### src/rtl/console_uart_tx.sv
// console_uart_tx -- memory-mapped console transmitter for the CPU debug bus.
// CPU byte writes to DATA are queued in a FIFO and sent on tx_o as 8N1 frames,
// LSB first. Read data follows the access by one cycle.
// Optional build macro: CONSOLE_UART_PARITY_EN adds an even-parity bit (8E1).
// Ports:
//   clk_i        clock, rising edge
//   rst_i        asynchronous active-high reset
//   addr_i       byte address, [3:2] select DATA/STAT/DIV/unused
//   wdata_cpu_i  CPU write data
//   wr_en_i      write strobe
//   stall_o      holds the CPU while a DATA write finds the FIFO full
//   data_cpu_o   read data for the address presented the previous cycle
//   tx_o         serial output, idle high
module console_uart_tx #(
  parameter int unsigned FIFO_DEPTH  = 16,
  parameter logic [15:0] DEFAULT_DIV = 16'd434
) (
  input  logic        clk_i,
  input  logic        rst_i,
  input  logic [3:0]  addr_i,
  input  logic [31:0] wdata_cpu_i,
  input  logic        wr_en_i,
  output logic        stall_o,
  output logic [31:0] data_cpu_o,
  output logic        tx_o
);

  localparam int unsigned AW = (FIFO_DEPTH > 1) ? $clog2(FIFO_DEPTH) : 1;

  typedef enum logic [2:0] {
    S_IDLE,
    S_START,
    S_DATA,
`ifdef CONSOLE_UART_PARITY_EN
    S_PARITY,
`endif
    S_STOP
  } state_e;

  logic [1:0]    sel;
  logic          push, pop, flush, div_wr, full, empty;
  logic [AW-1:0] wr_ptr_q, rd_ptr_q;
  logic [AW:0]   count_q;
  logic [7:0]    mem_q [FIFO_DEPTH];
  logic [15:0]   div_q;
  logic [1:0]    addr_r_q;
  state_e        state_q;
  logic [7:0]    shift_q;
  logic [15:0]   div_l_q, baud_q;
  logic [2:0]    bit_q;
  logic          tx_q;
  logic [8:0]    count_ext;
  logic          unused_ok;
`ifdef CONSOLE_UART_PARITY_EN
  logic          par_q;
`endif

  assign unused_ok = ^{addr_i[1:0], wdata_cpu_i[31:16]};

  assign sel     = addr_i[3:2];
  assign full    = (count_q == (AW+1)'(FIFO_DEPTH));
  assign empty   = (count_q == '0);
  // full comes from the registered count, so a pop in this cycle cannot release the stall
  assign stall_o = wr_en_i && (sel == 2'd0) && full;
  assign push    = wr_en_i && (sel == 2'd0) && !full;
  assign flush   = wr_en_i && (sel == 2'd1) && wdata_cpu_i[0];
  assign div_wr  = wr_en_i && (sel == 2'd2);
  assign pop     = (state_q == S_IDLE) && !empty && !flush;
  assign tx_o    = tx_q;

  always_ff @(posedge clk_i or posedge rst_i) begin
    if (rst_i) begin
      wr_ptr_q <= '0;
      rd_ptr_q <= '0;
      count_q  <= '0;
    end else if (flush) begin
      wr_ptr_q <= '0;
      rd_ptr_q <= '0;
      count_q  <= '0;
    end else begin
      if (push) wr_ptr_q <= wr_ptr_q + 1'b1;
      if (pop)  rd_ptr_q <= rd_ptr_q + 1'b1;
      if (push && !pop)      count_q <= count_q + 1'b1;
      else if (pop && !push) count_q <= count_q - 1'b1;
    end
  end

  always_ff @(posedge clk_i) begin
    if (push) mem_q[wr_ptr_q] <= wdata_cpu_i[7:0];
  end

  always_ff @(posedge clk_i or posedge rst_i) begin
    if (rst_i) begin
      div_q    <= DEFAULT_DIV;
      addr_r_q <= '0;
    end else begin
      addr_r_q <= sel;
      if (div_wr) div_q <= (wdata_cpu_i[15:0] == '0) ? 16'd1 : wdata_cpu_i[15:0];
    end
  end

  // tx_q is registered from the current state, so the line lags the FSM by one
  // cycle uniformly; every bit still lasts exactly div_l cycles.
  always_ff @(posedge clk_i or posedge rst_i) begin
    if (rst_i) begin
      state_q <= S_IDLE;
      shift_q <= '0;
      div_l_q <= 16'd1;
      baud_q  <= '0;
      bit_q   <= '0;
      tx_q    <= 1'b1;
`ifdef CONSOLE_UART_PARITY_EN
      par_q   <= 1'b0;
`endif
    end else begin
      case (state_q)
        S_IDLE: begin
          tx_q <= 1'b1;
          if (pop) begin
            shift_q <= mem_q[rd_ptr_q];
            div_l_q <= div_q;
            baud_q  <= div_q - 1'b1;
`ifdef CONSOLE_UART_PARITY_EN
            par_q   <= ^mem_q[rd_ptr_q];
`endif
            state_q <= S_START;
          end
        end
        S_START: begin
          tx_q <= 1'b0;
          if (baud_q == '0) begin
            baud_q  <= div_l_q - 1'b1;
            bit_q   <= '0;
            state_q <= S_DATA;
          end else begin
            baud_q <= baud_q - 1'b1;
          end
        end
        S_DATA: begin
          tx_q <= shift_q[0];
          if (baud_q == '0) begin
            baud_q  <= div_l_q - 1'b1;
            shift_q <= {1'b0, shift_q[7:1]};
            if (bit_q == 3'd7) begin
`ifdef CONSOLE_UART_PARITY_EN
              state_q <= S_PARITY;
`else
              state_q <= S_STOP;
`endif
            end else begin
              bit_q <= bit_q + 1'b1;
            end
          end else begin
            baud_q <= baud_q - 1'b1;
          end
        end
`ifdef CONSOLE_UART_PARITY_EN
        S_PARITY: begin
          tx_q <= par_q;
          if (baud_q == '0) begin
            baud_q  <= div_l_q - 1'b1;
            state_q <= S_STOP;
          end else begin
            baud_q <= baud_q - 1'b1;
          end
        end
`endif
        S_STOP: begin
          tx_q <= 1'b1;
          if (baud_q == '0) state_q <= S_IDLE;
          else              baud_q  <= baud_q - 1'b1;
        end
        default: begin
          tx_q    <= 1'b1;
          state_q <= S_IDLE;
        end
      endcase
    end
  end

  assign count_ext = 9'(count_q);

  always_comb begin
    data_cpu_o = '0;
    case (addr_r_q)
      2'd1: begin
        data_cpu_o[0]    = empty;
        data_cpu_o[1]    = full;
        data_cpu_o[2]    = (state_q != S_IDLE);
        data_cpu_o[15:8] = count_ext[7:0];
      end
      2'd2:    data_cpu_o[15:0] = div_q;
      default: data_cpu_o = '0;
    endcase
  end

endmodule

### config.mk
export PLATFORM = ihp-sg13g2
export DESIGN_NAME = console_uart_tx
export DESIGN_NICKNAME = d
export VERILOG_FILES = /design/src/rtl/console_uart_tx.sv
export SDC_FILE = /design/constraint.sdc
export NUM_CORES = 1
export LEC_CHECK = 0
export BUFFER_PORTS_ARGS = -buffer_cell sg13g2_buf_4
export CORE_AREA = 30 30 286 289
export DETAILED_ROUTE_END_ITERATION = 10
export DIE_AREA = 0 0 316 319
export PLACE_DENSITY = 0.52
export SYNTH_ARGS = -nofsm -noshare
export SYNTH_HDL_FRONTEND = slang
export SYNTH_SLANG_ARGS = --single-unit
### constraint.sdc
create_clock -name clk_i -period 3.2 [get_ports clk_i]
set_clock_uncertainty 0.05 [all_clocks]
set_input_delay 0.48 -clock clk_i [delete_from_list [all_inputs] [get_ports clk_i]]
set_output_delay 0.48 -clock clk_i [all_outputs]
set_load 0.05 [all_outputs]
==> key figures, run 1 <==
Run status
  • Outcome: completed

STA
  • Slew Limit Fails: 0
  • Setup_tns: 0 ps
  • Pins over their fanout limit: 0
  • Slew margin rel.: between 70% and 80%
  • RSZ-0062 raised after global routing: no
  • Fmax: approximately 0.5 GHz
  • Smallest hold slack: roughly 220 ps
  • Measured slew at the worst slew-check pin: 674.7 ps
  • Fin. Hold Viols: 0
  • Period minus WS final: roughly 2000 ps
  • Final period utilization: between 60 and 70%
  • Final setup fails: 0

Routing
  • Routed wire length: between 30 and 40 mm
  • Vias per cell: 6.401
  • Initial DRC Count: 306
  • DRT Metal2 WL: a little under 20 mm
  • Uppermost routed layer: Metal5
  • Final ANT Viol Nets: 0
  • DRC viols: 0
  • Vias: about 7,400
  • Metal3 wire len: ~18 mm
  • Drt wl/cell: between 30 and 40 um
  • Drt pass-1 iters: 4
  • Metal4 WL: between 600 and 700 um

Clock network
  • Setup repair bufs after CTS: 0
  • Clk root buf: buf_8
  • Clk Latency, worst-skew pair: between 300 and 400 ps
  • Hold buffers post-CTS: 0
  • Cts bufs inserted: 31
  • CTS tree: done
  • Clk slew on worst S/H paths: around 30 ps
  • CTS Sinks: approximately 200
  • CTS max path bufs: 3
  • Post_cts resized: 0
  • H-tree depth: 2

Final layout
  • Most frequent cells in the layout: dfrbpq_1, mux2_1, tiehi, o21ai_1, buf_1
  • Share of layout cells above drive strength 1: between 7 and 8%
  • Commonest non-fill, non-tap cell in the layout: dfrbpq_1
  • NumNets Final: 1,191
  • Area growth from synthesis to layout: 13.14%
  • Antenna diode count: 0
  • Util after Layout: roughly 33%

Critical path
  • Worst Path Required: about 2700 ps
  • CP max FO: 8
  • Arr. time, crit path: between 1000 and 1500 ps
  • Worst Path Class, Setup: flip-flop to output pin
  • Critical Path Sink Type: output pin
  • Critical path launch point type: flip-flop

Logic synthesis
  • Unique masters post-synth: 41
  • Post-synthesis sequential area ratio: roughly half
  • Prevailing post-synth register cell: dfrbpq_1
  • Post-Syn Area per Cell: just under 20 um2
  • Synthesized flop and latch total: 205
  • Post-synth design cell area: ~19,000 um2
  • Post-synthesis instance total: a little under 1,000
  • Ys Warns: 1

Pwr
  • Flop pwr share: 58.3%
  • Worst vdd ir: 0.003475 V
  • Sw frac: 18.75%
  • Pint: just under 6000 uW
  • Total power draw: approximately 7300 uW
  • Pwr dens: between 300 and 400 nW/um2
  • Comb pwr share: between 10% and 20%
  • Psw: between 1000 and 1500 uW
  • LEAKAGE: 2.851 uW
  • Clock Power Share: between 20 and 30%

Hold path
  • Hold crit path type: input port to flip-flop

Global route
  • Initial antenna violation count: 0
  • Grt total ovfl: 0
  • Vias in the first global route: 7,949
  • Largest net degree at the start of global routing: 9
  • First-pass GRT wire length: 57.69 mm
  • GRT Util Overall: 4.924%

Floorplanning
  • Boundary Pins: 73
  • Core area: 65,640 um2
  • Die X: about 320 um
  • Die ar.: 100,800 um2
  • Tap Count: 0
  • Die height: about 320 um
  • Initial Util: between 20% and 30%
  • Row count: 68

Flow run
  • Max Cap Violations: 0

Placement
  • I/O Buffers: 38
  • Post-DP HPWL: 29.33 mm
  • GP Congestion: between 0.4 and 0.5
synthesized netlist by cell type (2+ instances only):
cell type / instances / area (um2)
dfrbpq_1: 205 / 10040
mux2_1: 161 / 2921
o21ai_1: 73 / 662.3
nor2_1: 67 / 486.3
buf_1: 66 / 479.0
nand2_1: 51 / 370.1
a21oi_1: 40 / 362.9
inv_1: 35 / 190.5
buf_2: 29 / 263.1
mux4_1: 27 / 1029
nand3_1: 25 / 226.8
a22oi_1: 21 / 227.8
xnor2_1: 18 / 261.3
buf_4: 15 / 217.7
nand2b_1: 13 / 117.9
nand4_1: 13 / 141.5
nor3_1: 13 / 117.9
a221oi_1: 12 / 174.2
and2_1: 12 / 108.9
nor2b_1: 12 / 108.9
nor4_1: 12 / 130.6
nand3b_1: 8 / 101.6
a21o_1: 7 / 88.91
xor2_1: 7 / 101.6
or2_1: 6 / 54.43
nor4_2: 4 / 87.09
and4_1: 3 / 43.55
nor2_2: 3 / 32.66
or3_1: 3 / 38.10
and3_1: 2 / 25.40
nand2b_2: 2 / 29.03
or4_1: 2 / 29.03
critical path, cell delays in order (launching register included):
cell      delay (ps)
dfrbpq_1         250
or4_2            300
nor2_2           160
nand2_1          100
o21ai_1          130
buf_4            210
kinds of logic after synthesis:
| group | after synthesis | synth area share, % |
|---|---|---|
| other | 2 | 0.07480 |
| buffers and inverters | 146 | 6.050 |
| flip-flops | 205 | 51.76 |
| multiplexers | 189 | 20.46 |
| XOR/XNOR | 25 | 1.870 |
| AND/OR/NAND/NOR | 255 | 11.90 |
| AO/OA/AOI/OAI | 154 | 7.888 |
registers in the layout (all words and copies together), names as in the netlist:
| signal | cells |
|---|---|
| baud_q | 16 |
| mem_q | 128 |
| addr_r_q | 2 |
| div_q | 16 |
| count_q | 5 |
| state_q | 2 |
| tx_o | 1 |
| div_l_q | 16 |
| rd_ptr_q | 4 |
| wr_ptr_q | 4 |
| bit_q | 3 |
| shift_q | 8 |
worst paths after layout:
check / start / endpoint / slack [ps] / cells after the start
worst max-delay path: count_q[0] / data_cpu_o[1] / 1200 / 5
worst min-delay path: addr_i[3] / addr_r_q[1] / 220 / 1
worst max register to register: count_q[1] / mem_q[6][0] / 1260 / 6
worst min register to register: baud_q[12] / baud_q[12] / 240 / 2
max in group asynchronous: rst_i / wr_ptr_q[2] / 1870 / 5
min in group asynchronous: rst_i / div_q[1] / 470 / 2
metal layers:
metal   track usage (%)  vias to the layer above
Metal1                -                     3829
Metal5                0                        -
Metal3            8.283                       95
Metal4         0.008363                        4
Metal2            11.70                     3452
area by class of cell:
cell class,count,area (um2)
clock buffer,34,1412
fill,4158,43680
inverter,35,190.5
multi-input combinational,623,8174
sequential,205,10040
tie,144,1045
timing repair buffer,112,1090
per-stage QoR:
step | instance area, um2 | cells | setup WS, ps
detailed placement | 20540 | 1119 | 927.7
finish | 21950 | 1153 | 1200
floorplan | 20440 | 1118 | 1124
global placement | 20540 | 1119 | 962.1
CTS | 21950 | 1153 | 1191
global route | 21950 | 1153 | 1103
power groups by stage:
stage	Combinational (uW)	Clock, uW	Sequential (uW)
floorplan	766	0	4190
global placement	875	0	4290
detailed placement	880	0	4300
CTS	886	2200	4270
global route	966	2280	4300
finish	881	2170	4260
Note: power is estimated with default switching activity, not from simulation.
==> run 2, diff against run 1 <==
--- a/config.mk
+++ b/config.mk
@@ -5,6 +5,7 @@
 export SDC_FILE = /design/constraint.sdc
 export NUM_CORES = 1
 export LEC_CHECK = 0
+export ABC_AREA = 1
 export BUFFER_PORTS_ARGS = -buffer_cell sg13g2_buf_4
 export CORE_AREA = 30 30 286 289
 export DETAILED_ROUTE_END_ITERATION = 10
==> constraint.sdc (replaced) <==
create_clock -name clk_i -period 2 [get_ports clk_i]
set_clock_uncertainty 0.05 [all_clocks]
set_input_delay 0.3 -clock clk_i [delete_from_list [all_inputs] [get_ports clk_i]]
set_output_delay 0.3 -clock clk_i [all_outputs]
set_load 0.05 [all_outputs]
==> run 2 against run 1 <==
  * Sequential power rose by 81%
  * Non-clock buffer count rose by 61
  * Global-route usage rose by 0.66 points
  * Clock power rose by 61%
  * Register-to-register slack got worse by 1100 ps
  * Area after synthesis rose by 0.34%
  * Cell count rose by 37%
  * Die area did not move
  * Via count rose by 24%
  * First-iteration DRC count rose by 11%
  * Critical endpoint is now baud_q[14]
  * Largest cell class unchanged
==> key figures, run 2 <==
Logic synthesis
  • Largest cells by area after synthesis: dfrbpq_1, o21ai_1, nand2_1
  • Cell taking the most area after synthesis: dfrbpq_1
  • Prevailing post-synth register cell: dfrbpq_1
  • Post-synthesis instance total: 1,328 (+36%)
  • Synth top cells by count: o21ai_1, nand2_1, dfrbpq_1
  • Post-synthesis sequential area ratio: 51.58% (-0.17 points)
  • Ys Warns: 1 (unchanged)
  • Unique masters post-synth: 36 (-12%)
  • Synth top area share: 51.58% (-0.17 points)
  • Synthesized flop and latch total: 205 (unchanged)
  • Post-synth design cell area: 19,470 um2 (+0.34%)
  • Post-Syn Area per Cell: 14.66 um2 (-26%)
  • Count leader, synth: o21ai_1

Floorplanning
  • Die ar.: 100,800 um2 (unchanged)
  • Boundary Pins: 73 (unchanged)
  • Core area: 65,640 um2 (unchanged)
  • Die height: 319 um (unchanged)
  • Tap Count: 0 (unchanged)
  • Initial Util: 29.66% (+0.10 points)
  • Row count: 68 (unchanged)
  • Die X: 316 um (unchanged)

Flow run
  • Max Cap Violations: 0 (unchanged)

Critical path
  • Worst path cell trace: nor2_2, nand2_2, nor2_2, nand2_2, nor2_2, nand2_2, nor2_2, nand2_2, nor3_2, nand2_2, nor2_2, nor2_2, buf_1, buf_1, nor2_1, a21oi_2
  • Critical Path Sink Type: flip-flop
  • Reg2Reg Launch Point: baud_q[0]
  • Crit path max-delay family: simple AND/OR/NAND/NOR gates
  • Reg2reg end: baud_q[14]
  • CP max FO: 8 (unchanged)
  • CP max stage cell: dfrbpq_1
  • R2R setup slack: 180 ps (-1080 ps)
  • Worst Path Class, Setup: flip-flop to flip-flop
  • Critical path launch point type: flip-flop
  • Worst path max stage delay: 190 ps (-110 ps)
  • Number of cells on the worst reg-to-reg path: 16 (+10)
  • Crit path top cell by count: nor2_2
  • Worst Path Required: 2140 ps (-530 ps)
  • Arr. time, crit path: 1960 ps (+490 ps)
  • CP Buf/Inv Count: 2 (+1)

Routing
  • Final ANT Viol Nets: 0 (unchanged)
  • Vias: 9,177 (+24%)
  • Drt pass-1 iters: 5 (+1)
  • Vias per cell: 5.830 (-8.9%)
  • Initial DRC Count: 340 (+11%)
  • Drt wl/cell: 27.46 um (-17%)
  • DRC viols: 0 (unchanged)
  • Routed wire length: 43.22 mm (+13%)

Clock network
  • CTS tree: done
  • CTS Sinks: 205 (unchanged)
  • Clk slew on worst S/H paths: 30 ps (about the same)
  • Cts bufs inserted: 31 (unchanged)
  • CTS max path bufs: 3 (unchanged)
  • Clk root buf: buf_8
  • H-tree depth: 2 (unchanged)
  • Clk Latency, worst-skew pair: 310 ps (about the same)
  • Hold buffers post-CTS: 0 (unchanged)

Placement
  • GP Congestion: 0.4938 (+1.0%)
  • Pre-CTS setup slack: 153.9 ps (-773.8 ps)
  • Placed cell area: 21,140 um2 (+2.9%)
  • Post-DP HPWL: 33.42 mm (+14%)
  • I/O Buffers: 38 (unchanged)

STA
  • Slew margin rel.: 84.44% (+11 points)
  • Fin. Hold Viols: 0 (unchanged)
  • Final setup fails: 0 (unchanged)
  • Pins over their fanout limit: 0 (unchanged)
  • Setup_tns: 0 ps (unchanged)
  • Smallest hold slack: 43.29 ps (-180.5 ps)
  • RSZ-0062 raised after global routing: no
  • Period minus WS final: between 1500 and 2000 ps
  • Setup WS post-layout: 177.5 ps (-1023 ps)
  • Measured slew at the worst slew-check pin: 390.1 ps (-284.7 ps)
  • Fmax: about 0.55 GHz
  • Final period utilization: between 90% and 100%
  • Slew Limit Fails: 0 (unchanged)

Final layout
  • Final instance area: 22,560 um2 (+2.8%)
  • Antenna diode count: 0 (unchanged)
  • Area growth from synthesis to layout: 15.87%
  • Most frequent cells in the layout: o21ai_1, nand2_1, dfrbpq_1, inv_1, a21oi_1
  • Commonest non-fill, non-tap cell in the layout: o21ai_1
  • Largest register FFs: 128 (unchanged)
  • Largest Register: mem_q
  • Share of layout cells above drive strength 1: 7.878% (+0.25 points)
  • NumNets Final: 1,612 (+35%)

Global route
  • Vias in the first global route: 9,471 (+19%)
  • GRT Util Overall: 5.586% (+0.66 points)
  • First-pass GRT wire length: 65.59 mm (+14%)
  • Initial antenna violation count: 0 (unchanged)
  • Grt total ovfl: 0 (unchanged)
  • Largest net degree at the start of global routing: 9 (unchanged)

Run status
  • Outcome: completed

Hold path
  • WHS Endpoint: addr_r_q[0]
  • WHS Path Cells: 1 (unchanged)
  • Hold crit path type: input port to flip-flop
  • Hold Crit Start: addr_i[2]

Pwr
  • LEAKAGE: 2.782 uW (-2.4%)
  • Pwr dens: 676.0 nW/um2 (+100%)
  • Total power draw: 15,250 uW (+110%)
  • Worst vdd ir: 0.01329 V (+280%)
## run 2: final cells by class
type	instances	area, um2
Fill cell	4347	43080
Multi-Input combinational cell	866	7637
Sequential cell	205	10040
Clock buffer	34	1412
Inverter	152	841.9
Timing Repair Buffer	173	1582
Tie cell	144	1045
## run 2: how the worst max path moves through the flow
stage                     slack (ps)           end        start  depth (start not counted)
after detailed placement         150  mem_q[15][5]      wr_en_i                         12
after CTS                        130    count_q[4]   count_q[3]                         14
after global routing               1    baud_q[15]   div_l_q[0]                         12
after floorplan                  100   addr_r_q[0]        rst_i                          1
final                            180    baud_q[14]    baud_q[0]                         16
after global placement           190    shift_q[2]  rd_ptr_q[2]                         10
## run 2: logic make-up (layout without fill, tap and decap cells)
| group | after synthesis | after routing | synth area share, % |
|---|---|---|---|
| other cells | 2 | 144 | 0.07455 |
| compound gates | 374 | 374 | 17.93 |
| flops | 205 | 205 | 51.58 |
| mux | 4 | 4 | 0.3821 |
| xor+xnor | 16 | 16 | 1.193 |
| buf+inv | 255 | 359 | 9.142 |
| simple gates | 472 | 472 | 19.70 |
## run 2: stage by stage
| stage | utilization [%] | cells |
|---|---|---|
| 2_1_floorplan | - | 1470 |
| 3_3_place_gp | 32.20 | 1539 |
| 3_5_place_dp | 32.20 | 1539 |
| 4_1_cts | 34.35 | 1573 |
| 5_1_grt | 34.37 | 1574 |
| 6_report | 34.37 | 1574 |
## run 2: where the power goes
group / total (uW) / internal [uW] / switching [uW]
clock network: 3490 / 2240 / 1240
logic: 4040 / 1440 / 2600
registers: 7720 / 7240 / 480
total: 15300 / 10900 / 4330
## run 2: timing repair
action	CTS	global route
setup buffers	0	1
setup endpoints to repair	0	3
gates resized for setup	0	2
## run 2: per-layer routing
layer   GRT usage [%]  up-vias  wire length (um)
Metal1              -     4840                 -
Metal2          13.46     4210             22810
Metal3          9.222      127             19430
Metal4        0.04181        0               983
Metal5              0        -                 0
==> run 3, diff against run 2 <==
--- a/config.mk
+++ b/config.mk
@@ -10,7 +10,10 @@
 export CORE_AREA = 30 30 286 289
 export DETAILED_ROUTE_END_ITERATION = 10
 export DIE_AREA = 0 0 316 319
+export MAX_ROUTING_LAYER = Metal4
 export PLACE_DENSITY = 0.52
+export REMOVE_ABC_BUFFERS = 1
+export SETUP_SLACK_MARGIN = 0.5
 export SYNTH_ARGS = -nofsm -noshare
 export SYNTH_HDL_FRONTEND = slang
 export SYNTH_SLANG_ARGS = --single-unit
==> run 3 against run 2 <==
  * Critical endpoint is now baud_q[5]
  * Sequential cell count unchanged
  * Worst setup slack got worse by 49 ps
  * Cell count increased by 9.9%
  * Fmax decreased by 2.6%
  * First-iteration DRC count increased by 33%
==> key figures, run 3 (synthesis gave the netlist of run 2 again) <==
Critical path
  • Worst Path Required: 2140 ps (about the same)
  • Reg2reg end: baud_q[5]
  • Critical Path Sink Type: flip-flop
  • Arr. time, crit path: 2010 ps (+50 ps)
  • Worst Path Class, Setup: flip-flop to flip-flop
  • Number of cells on the worst reg-to-reg path: 20 (+4)
  • CP max FO: 3 (-5)
  • Critical path launch point type: flip-flop
  • Reg2Reg Launch Point: div_q[1]
  • R2R setup slack: 130 ps (-50 ps)

Final layout
  • Fill cell count: 4,212 (-3.1%)
  • Share of layout cells above drive strength 1: 16.13% (+8.2 points)
  • Largest register FFs: 128 (unchanged)
  • Largest Register: mem_q
  • NumNets Final: 1,768 (+9.7%)
  • Area growth from synthesis to layout: 26.69%
  • Most frequent cells in the layout: o21ai_1, buf_1, dfrbpq_1, nand2_1, inv_1
  • Util after Layout: 37.58% (+3.2 points)
  • Antenna diode count: 0 (unchanged)
  • Commonest non-fill, non-tap cell in the layout: o21ai_1

Global route
  • Initial antenna violation count: 0 (unchanged)
  • First-pass GRT wire length: 68.57 mm (+4.5%)
  • Vias in the first global route: 9,850 (+4.0%)
  • Grt total ovfl: 0 (unchanged)
  • Largest net degree at the start of global routing: 9 (unchanged)
  • GRT Util Overall: 8.021% (+2.4 points)

Pwr
  • Total power draw: 16,000 uW (+4.9%)
  • Psw: 4611 uW (+6.6%)
  • Clock Power Share: 21.7% (-1.2 points)
  • Pwr dens: 648.7 nW/um2 (-4.0%)
  • Comb pwr share: 30.0% (+3.5 points)
  • Sw frac: 28.81% (+0.44 points)
  • LEAKAGE: 2.695 uW (-3.1%)
  • Worst vdd ir: 0.04406 V (+230%)
  • Pint: 11,390 uW (+4.3%)
  • Flop pwr share: 48.3% (-2.4 points)

Floorplanning
  • Die ar.: 100,800 um2 (unchanged)
  • Boundary Pins: 73 (unchanged)
  • Die height: 319 um (unchanged)
  • Initial Util: 29.66% (unchanged)
  • Row count: 68 (unchanged)
  • Tap Count: 0 (unchanged)
  • Core area: 65,640 um2 (unchanged)
  • Die X: 316 um (unchanged)

Clock network
  • Cts bufs inserted: 31 (unchanged)
  • CTS Sinks: 205 (unchanged)
  • CTS max path bufs: 3 (unchanged)
  • H-tree depth: 2 (unchanged)
  • Clk slew on worst S/H paths: 30 ps (about the same)
  • Clk root buf: buf_8
  • Hold buffers post-CTS: 0 (unchanged)
  • CTS tree: done
  • Clk Latency, worst-skew pair: 310 ps (about the same)

Flow run
  • Max Cap Violations: 0 (unchanged)

STA
  • Slew Limit Fails: 0 (unchanged)
  • Pins over their fanout limit: 0 (unchanged)
  • Fmax: 0.5343 GHz (-2.6%)
  • Final setup fails: 0 (unchanged)
  • RSZ-0062 raised after global routing: yes
  • Slew margin rel.: 86.81% (+2.4 points)
  • Final period utilization: 93.58% (+2.5 points)
  • Fin. Hold Viols: 0 (unchanged)
  • Period minus WS final: 1872 ps (+49.14 ps)
  • Measured slew at the worst slew-check pin: 330.8 ps (-59.24 ps)

Placement
  • I/O Buffers: 38 (unchanged)
  • GP Congestion: 0.6064 (+23%)
  • Post-DP HPWL: 33.79 mm (+1.1%)

Routing
  • Vias: 9,850 (+7.3%)
  • Drt wl/cell: 26.57 um (-3.2%)
  • Vias per cell: 5.694 (-2.3%)
  • Final ANT Viol Nets: 0 (unchanged)
  • Routed wire length: 45.96 mm (+6.3%)
  • DRC viols: 0 (unchanged)
  • Drt pass-1 iters: 4 (-1)
  • Initial DRC Count: 452 (+33%)

Hold path
  • Hold crit path type: input port to flip-flop
  • Hold Crit Start: addr_i[2]
  • WHS Endpoint: addr_r_q[0]
  • WHS Path Cells: 1 (unchanged)

Run status
  • Outcome: completed
==> run 3: cell count changes in the layout (fill, tap and decap cells not counted), sizes merged <==
| cell | delta |
|---|---|
| buf | +156 |
==> run 3: final cells by class <==
type / instances / area [um2] / share of cell area, %
multi-input cells: 866 / 7889 / 31.98
repair buffers: 329 / 3375 / 13.68
tie cells: 144 / 1045 / 4.237
clock buffers: 34 / 1412 / 5.723
flip-flops and latches: 205 / 10060 / 40.78
inverters: 152 / 887.2 / 3.597
==> run 3: worst max-delay path, cell delays in order (launching register included) <==
cell	delay, ps
dfrbpq_2	190
inv_4	30
nor3_2	140
buf_1	110
buf_1	70
buf_1	70
buf_1	60
buf_1	60
buf_2	70
buf_2	70
buf_1	60
buf_1	60
buf_1	70
buf_2	80
inv_4	30
nor2_2	70
nand2_2	60
xnor2_1	110
o21ai_1	150
nor3_2	70
a21oi_2	50
==> run 3: routing by layer <==
metal | part of all wire, % | track usage (%) | vias up | routed length [um]
Metal1 | - | - | 5167 | -
Metal2 | 53 | 14.02 | 4521 | 24360
Metal3 | 45 | 9.641 | 162 | 20630
Metal4 | 2.1 | 0.01673 | 0 | 973
Metal5 | 0 | - | - | 0
==> run 3: timing repair <==
item | in CTS | in global routing
pin swaps | 34 | 34
setup endpoints to repair | 183 | 170
hold endpoints to repair | 0 | 0
gates resized for setup | 73 | 116
setup buffers | 105 | 45
==> run 3: power groups by stage <==
stage | logic [uW] | registers (uW) | clock network (uW)
after floorplan | 2630 | 7710 | 0
after global placement | 4020 | 7750 | 0
after detailed placement | 4060 | 7760 | 0
after CTS | 4530 | 7720 | 3530
after global routing | 5340 | 7830 | 3660
final | 4800 | 7730 | 3480
==> run 3: stage by stage <==
stage	instances	worst slack, ps	instance area, um2	setup TNS (ps)	hold WS (ps)
after floorplan	1367	-489.2	19560	-3646	202.0
after global placement	1546	163.0	21260	0	225.6
after detailed placement	1546	156.6	21260	0	229.3
after CTS	1685	230.2	23760	0	17.22
after global routing	1730	14.25	24670	0	8.832
final	1730	128.4	24670	0	44.27
==> run 3: how the worst max path moves through the flow <==
stage	startpoint	endpoint	depth (start not counted)
global route	div_q[1]	baud_q[15]	13
global placement	baud_q[0]	baud_q[5]	15
CTS	div_q[1]	baud_q[6]	18
detailed placement	baud_q[0]	baud_q[5]	15
finish	div_q[1]	baud_q[5]	20
floorplan	rd_ptr_q[2]	shift_q[2]	9
